### config.mk
export PLATFORM = asap7
export DESIGN_NAME = gold_seq_gen_par
export DESIGN_NICKNAME = d
export VERILOG_FILES = /design/src/rtl/gold_seq_gen_par.sv
export SDC_FILE = /design/constraint.sdc
export NUM_CORES = 1
export LEC_CHECK = 0
export ABC_AREA = 1
export BUFFER_PORTS_ARGS = -buffer_cell BUFx2_ASAP7_75t_R
export CAP_MARGIN = 15
export CORE_UTILIZATION = 65
export CORNER = BC
export DETAILED_ROUTE_END_ITERATION = 10
export HOLD_SLACK_MARGIN = 3.0
export PLACE_DENSITY = 0.95
export SETUP_SLACK_MARGIN = 50.0
export SKIP_CTS_REPAIR_TIMING = 1
export SYNTH_ARGS = -nofsm -noshare
export SYNTH_HDL_FRONTEND = slang
export SYNTH_SLANG_ARGS = --single-unit
### constraint.sdc
# times in ps, capacitances in fF
create_clock -name clk -period 836 [get_ports clk]
set_clock_uncertainty 10 [all_clocks]
set_input_delay 83.6 -clock clk [delete_from_list [all_inputs] [get_ports clk]]
set_output_delay 83.6 -clock clk [all_outputs]
set_load 5 [all_outputs]
### src/rtl/gold_seq_gen_par.sv
// gold_seq_gen_par: W-bit-per-cycle NR Gold sequence generator with runtime seed, length and offset
module gold_seq_gen_par #(
  parameter int W = 8,
  parameter int LEN_W = 16,
  parameter int NC = 1600
) (
  input  logic                     clk,
  input  logic                     rst,
  input  logic                     start,
  input  logic [30:0]              c_init,
  input  logic [LEN_W-1:0]         seq_len,
  input  logic [LEN_W-1:0]         skip,
  output logic                     busy,
  output logic [W-1:0]             out_data,
  output logic                     out_valid,
  input  logic                     out_ready,
  output logic                     out_last,
  output logic [$clog2(W+1)-1:0]   out_nbits,
  output logic                     done
);
  localparam int SW = $clog2(W+1);
  localparam int DW = LEN_W + 12;
  typedef enum logic [2:0] {IDLE, LOAD, DISCARD, RUN, DONE} state_t;
  state_t state, state_n;
  logic [30:0] x1, x2, cinit_r;
  logic [30:0] x1s [0:W];
  logic [30:0] x2s [0:W];
  logic [LEN_W-1:0] len_r, skip_r, r_q;
  logic [DW-1:0] d_q;
  logic [SW-1:0] d_step, r_step, adv;
  logic [W-1:0] word;
  logic hs, take;
  assign hs = out_valid && out_ready;
  assign take = (state == RUN) && (!out_valid || out_ready) && (r_q != '0);
  assign d_step = (d_q >= DW'(W)) ? SW'(W) : d_q[SW-1:0];
  assign r_step = (r_q >= LEN_W'(W)) ? SW'(W) : r_q[SW-1:0];
  assign adv = (state == DISCARD) ? d_step : take ? r_step : '0;
  assign busy = state != IDLE;
  assign done = state == DONE;
  always_comb begin
    x1s[0] = x1;
    x2s[0] = x2;
    for (int k = 0; k < W; k++) begin
      x1s[k+1] = {x1s[k][3] ^ x1s[k][0], x1s[k][30:1]};
      x2s[k+1] = {x2s[k][3] ^ x2s[k][2] ^ x2s[k][1] ^ x2s[k][0], x2s[k][30:1]};
    end
    word = '0;
    for (int i = 0; i < W; i++) word[i] = (SW'(i) < r_step) ? x1s[i][0] ^ x2s[i][0] : 1'b0;
  end
  always_comb begin
    state_n = state;
    case (state)
      IDLE:    state_n = start ? LOAD : IDLE;
      LOAD:    state_n = (len_r == '0) ? DONE : DISCARD;
      DISCARD: state_n = (d_q == DW'(d_step)) ? RUN : DISCARD;
      RUN:     state_n = (hs && out_last) ? DONE : RUN;
      DONE:    state_n = IDLE;
      default: state_n = IDLE;
    endcase
  end
  always_ff @(posedge clk or negedge rst)
    if (!rst) state <= IDLE;
    else state <= state_n;
  always_ff @(posedge clk or negedge rst) begin
    if (!rst) begin
      x1 <= '0;
      x2 <= '0;
      cinit_r <= '0;
      len_r <= '0;
      skip_r <= '0;
      r_q <= '0;
      d_q <= '0;
      out_data <= '0;
      out_valid <= 1'b0;
      out_last <= 1'b0;
      out_nbits <= '0;
    end else begin
      if (state == IDLE && start) begin
        cinit_r <= c_init;
        len_r <= seq_len;
        skip_r <= skip;
      end
      if (state == LOAD) begin
        x1 <= 31'h1;
        x2 <= cinit_r;
        d_q <= DW'(NC) + DW'(skip_r);
        r_q <= len_r;
      end else begin
        x1 <= x1s[adv];
        x2 <= x2s[adv];
      end
      if (state == DISCARD) d_q <= d_q - DW'(d_step);
      if (take) begin
        out_data <= word;
        out_nbits <= r_step;
        out_last <= r_q == LEN_W'(r_step);
        out_valid <= 1'b1;
        r_q <= r_q - LEN_W'(r_step);
      end else if (hs) begin
        out_valid <= 1'b0;
        out_last <= 1'b0;
      end
    end
  end
endmodule
==> flow_summary.yaml, run 1 <==
sta:
  rsz0062_at_grt: "false"
  period_needed_ps: 600.2
  worst_slew_pin_slew_ps: 256.4
  slew_headroom_pct: 19.87
  final.setup.tns_ps: 0
  finalHoldViolCount: 0
  setup_viol: 0
  finalCritPeriodShare_pct: 71.79
  drv_slew: 0
  timing.hold.ws_ps: 16.45
  fmax_mhz: 1666
grt:
  grt_pass1_wl_um: 6587
  overflow: 0
  grt_usage_pct: 13.18
  top_usage_layer: "M2"
  grt_pass1_vias: 13070
  grt_max_degree: 118
  m4_usage_pct: 2.531
  grt_use_m3_pct: 28.08
  grt.m2_usage_pct: 31.24
yosys:
  synth.ff_latch_count: 186
  synth_warnings: 1
  async_reset_ff_share_pct: 100.0
  synthCells: 1483
  synth_cell_types: 39
  netlist_area_um2: 197.7
  yosysSeqAreaShare_pct: 35.66
  synthFlopType: "DFFASRHQNx1"
  syn_avg_cell_area_um2: 0.1333
detailed_routing:
  first_pass_iters: 4
  detail-route-antenna-nets: 0
  vias: 14420
  wire_per_inst_um: 2.258
  drc: 0
  wirelength_um: 4110
  viasPerCell: 7.920
  drtIter0Drc: 425
worst_setup_path:
  worstPathRequired_ps: 876
  cp_max_fo: 68
  startpoint_type: "flip-flop"
  crit_type: "flip-flop to flip-flop"
  crit_chain: "BUFx3, INVx1, AND3x1, INVx2, NOR2x2, AOI21x1, BUFx6f, INVx2, BUFx6f, OAI21x1, AOI21x1, OAI21x1, AOI21x1"
  cpMostUsedCell: "AOI21x1"
  crit_family: "buffers and inverters"
  worstSetupEndpointType: "flip-flop"
  slowest_stage: "INVx2"
  max_stage_delay_ps: 105
  crit_arrival_ps: 640
  path_buf_inv: 6
flow_run:
  maxCapViolCount: 0
clocking:
  cts_tree: "done"
  clk_pin_slew_ps: 17
  htreeDepth: 4
  numCtsBuffers: 17
  max-clock-path-buffers: 2
  clk_latency_ps: 69
  cts-root-buf: "BUFx4"
  cts_sinks: 186
power_and_ir_drop:
  power_frac_comb_pct: 59.1
  p_leak_nw: 104.4
  switchingPower_mw: 1.108
  clkPwrFrac_pct: 11.7
  sw_frac_of_total_pct: 45.90
  p_seq_share_pct: 29.2
  power.density_nw_per_um2: 11250
  internal-power_mw: 1.305
  vdd_drop_max_mv: 3.725
  power_mw: 2.413
layout:
  layout-drive-gt1-share_pct: 13.89
  n_antenna_cell: 0
  num-nets-final: 1746
  fin_area_um2: 214.6
  area_delta_synth_final_pct: 8.525
die:
  dieArea_um2: 377.9
  core_um2: 300.5
  io_pins: 83
  initial_core_util_pct: 65.80
  dieHeight_um: 19.44
  num_rows: 64
  dieWidth_um: 19.44
placed_design:
  gp_congestion: 0.5934
  placed_area_um2: 208.5
  hpwl_um: 2849
  io_buffers: 82
min_path:
  hold_class: "primary input to flip-flop"
run_status:
  status: "complete, no violations"
[power groups by stage]
stage / registers (mW) / clock network, mW / logic [mW]
detailed placement: 0.707 / 0 / 1.40
finish: 0.704 / 0.283 / 1.43
CTS: 0.702 / 0.282 / 1.41
global placement: 0.705 / 0 / 1.38
floorplan: 0.666 / 0 / 1.30
global route: 0.710 / 0.292 / 1.48
[final timing paths]
path / start / end / slack [ps] / cells past startpoint
worst max register to register: state[1] / x2[16] / 236 / 13
worst max-delay path: state[1] / x2[16] / 236 / 13
worst min register to register: r_q[14] / r_q[14] / 32 / 1
min in group asynchronous: rst / r_q[9] / 29 / 1
max in group asynchronous: rst / x2[15] / 645 / 3
worst min-delay path: skip[6] / skip_r[6] / 16 / 2
[metal layers]
metal | wire length [µm] | up-vias
M6 | 0 | 0
M7 | 0 | -
M5 | 71 | 0
M1 | - | 5218
M3 | 2175 | 1229
M4 | 538 | 92
M2 | 1323 | 7876
[flip-flops by register name, summed over array words and instances (netlist names)]
name	count
cinit_r	31
len_r	16
out_last	1
out_valid	1
r_q	16
skip_r	16
out_nbits	4
x2	31
out_data	8
x1	31
state	3
d_q	28
[worst reg2reg max path: stages, from the launching register on]
cell and delay, ps:
DFFASRHQNx1 40, BUFx3 32, INVx1 28, AND3x1 77, INVx2 47, NOR2x2 24
AOI21x1 12, BUFx6f 28, INVx2 157, BUFx6f 47, OAI21x1 43, AOI21x1 15
OAI21x1 11, AOI21x1 12
[Yosys cell counts (2+ instances only)]
cell         number  area share, %
AND2x2           14           0.62
AND3x1           81            3.6
AND4x1            6           0.31
AND5x1            2           0.12
AO21x1          124            5.5
AO221x1           9           0.66
AO22x1            2           0.13
AO32x1           12           0.71
AOI21x1         200             12
AOI22x1           7           0.52
BUFx2            68            2.5
BUFx3            19           0.84
BUFx4f            6           0.35
BUFx6f           10           0.74
DFFASRHQNx1     186             36
INVx1           111            2.5
INVx2             4           0.12
NAND2x1          86            3.8
NAND3x1           6           0.49
NOR2x1          228             10
NOR2x2            3           0.22
NOR3x1            4           0.32
OA211x2           2           0.12
OA21x2           25            1.3
OA22x2            3           0.22
OAI21x1         201             12
OAI22x1           5           0.37
OR2x2             2          0.088
OR5x1             2           0.12
XNOR2x2          14            1.1
XOR2x2           33            2.7
[placed cells by master (no fill, tap or decap), drive strengths merged, types with 4 or more instances in the layout]
master,n
NAND2,87
AND3,81
XNOR2,14
AOI22,7
DFFASRHQN,186
OA21,25
NOR3,4
AND2,14
TIEHI,186
NAND3,7
AND4,6
AOI21,200
BUF,116
OAI22,5
AO32,12
NOR2,231
INV,125
OAI21,201
XOR2,33
AO221,9
AO21,124
[cell families (layout without fill, tap and decap cells)]
group / after synthesis / after routing / synth area share, %
buf+inv: 220 / 244 / 7.109
other cells: 1 / 186 / 0.02212
flops: 186 / 186 / 35.66
simple gates: 437 / 437 / 20.04
xor+xnor: 47 / 47 / 3.813
compound gates: 592 / 592 / 33.36
[metrics by stage]
stage / instances / worst slack (ps) / util [%]
finish: 1820 / 235.8 / 71.41
global route: 1820 / 260.9 / 71.41
CTS: 1819 / 290.6 / 71.30
detailed placement: 1787 / 293.6 / 69.39
global placement: 1785 / 304.9 / 69.23
floorplan: 1668 / 520.6 / -
[final cells by class]
cell class	count	area [µm²]
fill	1337	85.91
timing repair buffer	96	8.048
tie	186	8.136
sequential	186	70.51
tap	128	3.732
clock inverter	12	1.852
clock buffer	20	3.907
inverter	116	5.190
multi-input combinational	1076	113.2
No activity file was read; power rests on OpenSTA's default activity.
==> inputs of run 2 (changes only) <==
--- a/config.mk
+++ b/config.mk
@@ -8,11 +8,11 @@
 export ABC_AREA = 1
 export BUFFER_PORTS_ARGS = -buffer_cell BUFx2_ASAP7_75t_R
 export CAP_MARGIN = 15
-export CORE_UTILIZATION = 65
+export CORE_UTILIZATION = 56
 export CORNER = BC
 export DETAILED_ROUTE_END_ITERATION = 10
 export HOLD_SLACK_MARGIN = 3.0
-export PLACE_DENSITY = 0.95
+export PLACE_DENSITY = 0.88
 export SETUP_SLACK_MARGIN = 50.0
 export SKIP_CTS_REPAIR_TIMING = 1
 export SYNTH_ARGS = -nofsm -noshare
==> constraint.sdc (replaced) <==
# times in ps, capacitances in fF
create_clock -name clk -period 530 [get_ports clk]
set_clock_uncertainty 10 [all_clocks]
set_input_delay 53 -clock clk [delete_from_list [all_inputs] [get_ports clk]]
set_output_delay 53 -clock clk [all_outputs]
set_load 5 [all_outputs]
==> flow_summary.yaml, run 2 (same netlist as run 1, synthesis figures left out) <==
clocking:
  htreeDepth: 4
  max-clock-path-buffers: 2
  cts-root-buf: "BUFx4"
  clk_latency_ps: 66
  clk_pin_slew_ps: 14
  cts_sinks: 186
  cts_tree: "done"
  numCtsBuffers: 17
detailed_routing:
  vias: 14890
  first_pass_iters: 4
  wire_per_inst_um: 2.211
  viasPerCell: 7.669
  drtIter0Drc: 359
  detail-route-antenna-nets: 0
  wirelength_um: 4293
  drc: 0
placed_design:
  place_inst: 1805
  gp_congestion: 0.5846
  hpwl_um: 2878
  io_buffers: 82
sta:
  slew_headroom_pct: 21.33
  final.setup.tns_ps: 0
  fmax_mhz: 2480
  worst_slew_pin_slew_ps: 251.7
  rsz0062_at_grt: "false"
  finalHoldViolCount: 0
  finalCritPeriodShare_pct: 76.08
  period_needed_ps: 403.2
  drv_slew: 0
  setup_viol: 0
die:
  num_rows: 69
  dieHeight_um: 20.79
  initial_core_util_pct: 56.63
  dieArea_um2: 432.2
  io_pins: 83
  core_um2: 349.1
  dieWidth_um: 20.79
worst_setup_path:
  cp_max_fo: 77
  worstSetupEndpointType: "flip-flop"
  max_stage_delay_ps: 56
  path_buf_inv: 1
  worstPathRequired_ps: 568
  crit_arrival_ps: 442
  crit_chain: "NAND2x2, NOR2x1, NAND2x1, NOR2x2, NAND3x2, OAI21x1, BUFx6f, NOR2x1, OAI21x1, AOI21x1, OAI21x1, AOI21x1"
  crit_family: "simple AND/OR/NAND/NOR gates"
  slowest_stage: "DFFASRHQNx1"
  crit_type: "flip-flop to flip-flop"
  startpoint_type: "flip-flop"
  cpMostUsedCell: "OAI21x1"
flow_run:
  maxCapViolCount: 0
layout:
  layout_commonest_cell: "NOR2x1"
  area_delta_synth_final_pct: 12.35
  fillCellCount: 1601
  regArea_um2: 70.51
  biggestRegsByFlops: "cinit_r: 31 flops, x1: 31 flops, x2: 31 flops"
  layout_common_cells: "NOR2x1 (227), OAI21x1 (201), AOI21x1 (200), BUFx2 (188)"
  num-nets-final: 1859
  n_antenna_cell: 0
  fin_cells: 1942
  layout-drive-gt1-share_pct: 19.24
  multi_input_area_um2: 113.2
run_status:
  status: "complete, no violations"
power_and_ir_drop:
  vdd_drop_max_mv: 5.080
  p_leak_nw: 108.7
  power.density_nw_per_um2: 17140
grt:
  overflow: 0
  grt_max_degree: 125
  grt_usage_pct: 11.62
  grt_pass1_vias: 13090
  grt_pass1_wl_um: 6590
min_path:
  hold_class: "primary input to async pin"
## run 2: cell count changes in the layout (fill, tap and decap cells not counted), sizes merged
cell,change
CKINVDC,-3
BUF,+115
## run 2: worst paths after layout
path | to | startpoint | slack [ps] | cells after the start
hold reg to reg | r_q[7] | r_q[7] | 31 | 1
hold / removal | len_r[14] | rst | 7 | 3
setup / recovery | x1[21] | r_q[10] | 127 | 12
max in group asynchronous | x2[11] | rst | 403 | 4
min in group clk | skip_r[10] | skip[10] | 11 | 4
setup reg to reg | x1[21] | r_q[10] | 127 | 12
## run 2: worst reg2reg max path, stage delays in order, from the launching register on
cell and delay (ps):
DFFASRHQNx1 56, NAND2x2 18, NOR2x1 16, NAND2x1 21
NOR2x2 24, NAND3x2 22, OAI21x1 13, BUFx6f 23
NOR2x1 128, OAI21x1 17, AOI21x1 16, OAI21x1 11
AOI21x1 12
## run 2: layout make-up
type | instances | area share [%]
Inverter | 116 | 2.337
Tie cell | 186 | 3.663
Sequential cell | 186 | 31.74
Clock buffer | 22 | 1.844
Timing Repair Buffer | 209 | 7.306
Clock inverter | 9 | 0.3413
Tap cell | 138 | 1.812
Multi-Input combinational cell | 1076 | 50.96
## run 2: metal layers
layer  wire, µm  GRT usage [%]  vias to the layer above
M7            0              0                        -
M6            0              0                        0
M1            -              -                     5443
M2         1398          27.39                     8124
M4          547          2.923                      112
M5           91          1.918                        0
M3         2255          24.37                     1214
## run 2: stage by stage
step	hold WS [ps]	setup WS, ps	area (µm²)	util [%]	power [mW]
after floorplan	26.10	233.9	205.8	-	3.094
after global routing	3.808	126.1	222.1	63.63	3.920
final	6.955	126.8	222.1	63.63	3.808
after global placement	30.04	159.8	209.3	59.95	3.294
after detailed placement	29.85	156.3	209.3	59.95	3.329
after CTS	-13.61	154.0	214.2	61.35	3.752
## run 2: report_power, final
group / internal [mW] / switching (mW)
Sequential: 0.855 / 0.255
Clock: 0.223 / 0.205
Combinational: 0.988 / 1.28
Total: 2.07 / 1.74
==> inputs of run 3 (changes only) <==
==> constraint.sdc (replaced) <==
# times in ps, capacitances in fF
create_clock -name clk -period 330 [get_ports clk]
set_clock_uncertainty 10 [all_clocks]
set_input_delay 33 -clock clk [delete_from_list [all_inputs] [get_ports clk]]
set_output_delay 33 -clock clk [all_outputs]
set_load 5 [all_outputs]
==> flow_summary.yaml, run 3 (same netlist as run 1, synthesis figures left out) <==
sta:
  finalHoldViolCount: 0
  rsz0062_at_grt: "true"
  drv_slew: 0
  period_needed_ps: 316.0
  finalCritPeriodShare_pct: 95.75
  setup_viol: 0
  setup_ws_ps: 14.02
  timing.hold.ws_ps: 2.998
  slew_headroom_pct: 25.64
  final.setup.tns_ps: 0
  fmax_mhz: 3165
  worst_slew_pin_slew_ps: 238.0
power_and_ir_drop:
  internal-power_mw: 3.478
  p_leak_nw: 135.1
  power_frac_comb_pct: 60.9
  power.density_nw_per_um2: 26420
  p_seq_share_pct: 27.8
  sw_frac_of_total_pct: 46.79
  vdd_drop_max_mv: 10.09
  power_mw: 6.538
  clkPwrFrac_pct: 11.2
  switchingPower_mw: 3.059
detailed_routing:
  routed-wl-m4_um: 755
  wl_m3_um: 2772
  drc: 0
  drtIter0Drc: 367
  first_pass_iters: 4
  vias: 16780
  m2Wirelength_um: 1538
  viasPerCell: 7.843
  wirelength_um: 5231
  wire_per_inst_um: 2.444
  detail-route-antenna-nets: 0
placed_design:
  io_buffers: 82
  gp_congestion: 0.5988
  place_inst: 1825
  hpwl_um: 2928
  post-place-ws_ps: 11.79
  placed_area_um2: 212.6
clocking:
  clk_pin_slew_ps: 21
  numCtsBuffers: 17
  cts_tree: "done"
  htreeDepth: 4
  cts_sinks: 186
  clk_latency_ps: 69
  max-clock-path-buffers: 2
  cts-root-buf: "BUFx4"
layout:
  multi_input_area_um2: 116.9
  regArea_um2: 70.51
  layout-drive-gt1-share_pct: 30.47
  fillCellCount: 1295
  fin_cells: 2140
  fin_area_um2: 247.4
  area_delta_synth_final_pct: 25.15
  num-nets-final: 2056
  layout_common_cells: "BUFx2 (314), OAI21x1 (201), AOI21x1 (200), DFFASRHQNx1 (186), TIEHIx1 (186)"
  layout_commonest_cell: "BUFx2"
  biggestRegsByFlops: "cinit_r: 31 flops, x1: 31 flops, x2: 31 flops"
  utilization_pct: 70.88
  n_antenna_cell: 0
die:
  dieArea_um2: 432.2
  io_pins: 83
  dieHeight_um: 20.79
  initial_core_util_pct: 56.63
  num_rows: 69
  core_um2: 349.1
  dieWidth_um: 20.79
worst_setup_path:
  crit_family: "simple AND/OR/NAND/NOR gates"
  slowest_stage: "DFFASRHQNx1"
  path_buf_inv: 1
  cp_max_fo: 33
  worstPathRequired_ps: 370
  crit_chain: "NAND2x1, NOR2x1, NAND2x2, NOR2x2, NAND3x2, OAI21x1, BUFx6f, NOR2x1, OAI21x1, AOI21x1, OAI21x1, AOI21x1"
  crit_cells: 12
  cpMostUsedCell: "OAI21x1"
  worstSetupEndpointType: "flip-flop"
  startpoint_type: "flip-flop"
  crit_type: "flip-flop to flip-flop"
  max_stage_delay_ps: 51
  r2r_cells: 12
  crit_arrival_ps: 356
grt:
  overflow: 0
  grt_max_degree: 69
  grt_pass1_vias: 13250
  grt_pass1_wl_um: 6576
  grt_usage_pct: 11.54
min_path:
  hold_class: "primary input to async pin"
flow_run:
  maxCapViolCount: 0
run_status:
  status: "complete, no violations"
-- run 3: worst min-delay path, stage by stage --
cell and delay [ps]:
BUFx2 10, BUFx2 11, BUFx2 11, BUFx4 27
-- run 3: final cells by class --
type                            instances  area share [%]
Tie cell                              186           3.288
Sequential cell                       186           28.50
Clock buffer                           18           1.391
Tap cell                              138           1.626
Clock inverter                         14           1.349
Timing Repair Buffer                  405           14.39
Inverter                              116           2.163
Multi-Input combinational cell       1076           47.24
Timing Repair inverter                  1         0.05893
-- run 3: power by group through the flow --
stage	Combinational (mW)	Sequential (mW)	Clock, mW
6_report	3.98	1.82	0.734
5_1_grt	4.11	1.83	0.752
4_1_cts	3.58	1.76	0.723
3_5_place_dp	3.56	1.78	0
3_3_place_gp	3.52	1.77	0
2_1_floorplan	3.28	1.69	0
-- run 3: worst paths after layout --
path                            startpoint         end  slack [ps]
worst max-delay path                r_q[5]      x2[19]          14
worst min-delay path                   rst       x2[6]           3
worst max register to register      r_q[5]      x2[19]          14
worst min register to register     r_q[14]     r_q[14]          30
max in group asynchronous              rst  skip_r[14]         216
min in group clk                seq_len[7]    len_r[7]           6
-- run 3: metal layers --
metal  GRT usage, %  vias up  part of all wire, %
M7                0        -                 0.11
M6                0        4                 0.13
M5            1.787       12                  2.9
M4            3.076      167                   14
M3            23.91     1721                   53
M2            27.49     9042                   29
M1                -     5837                    -
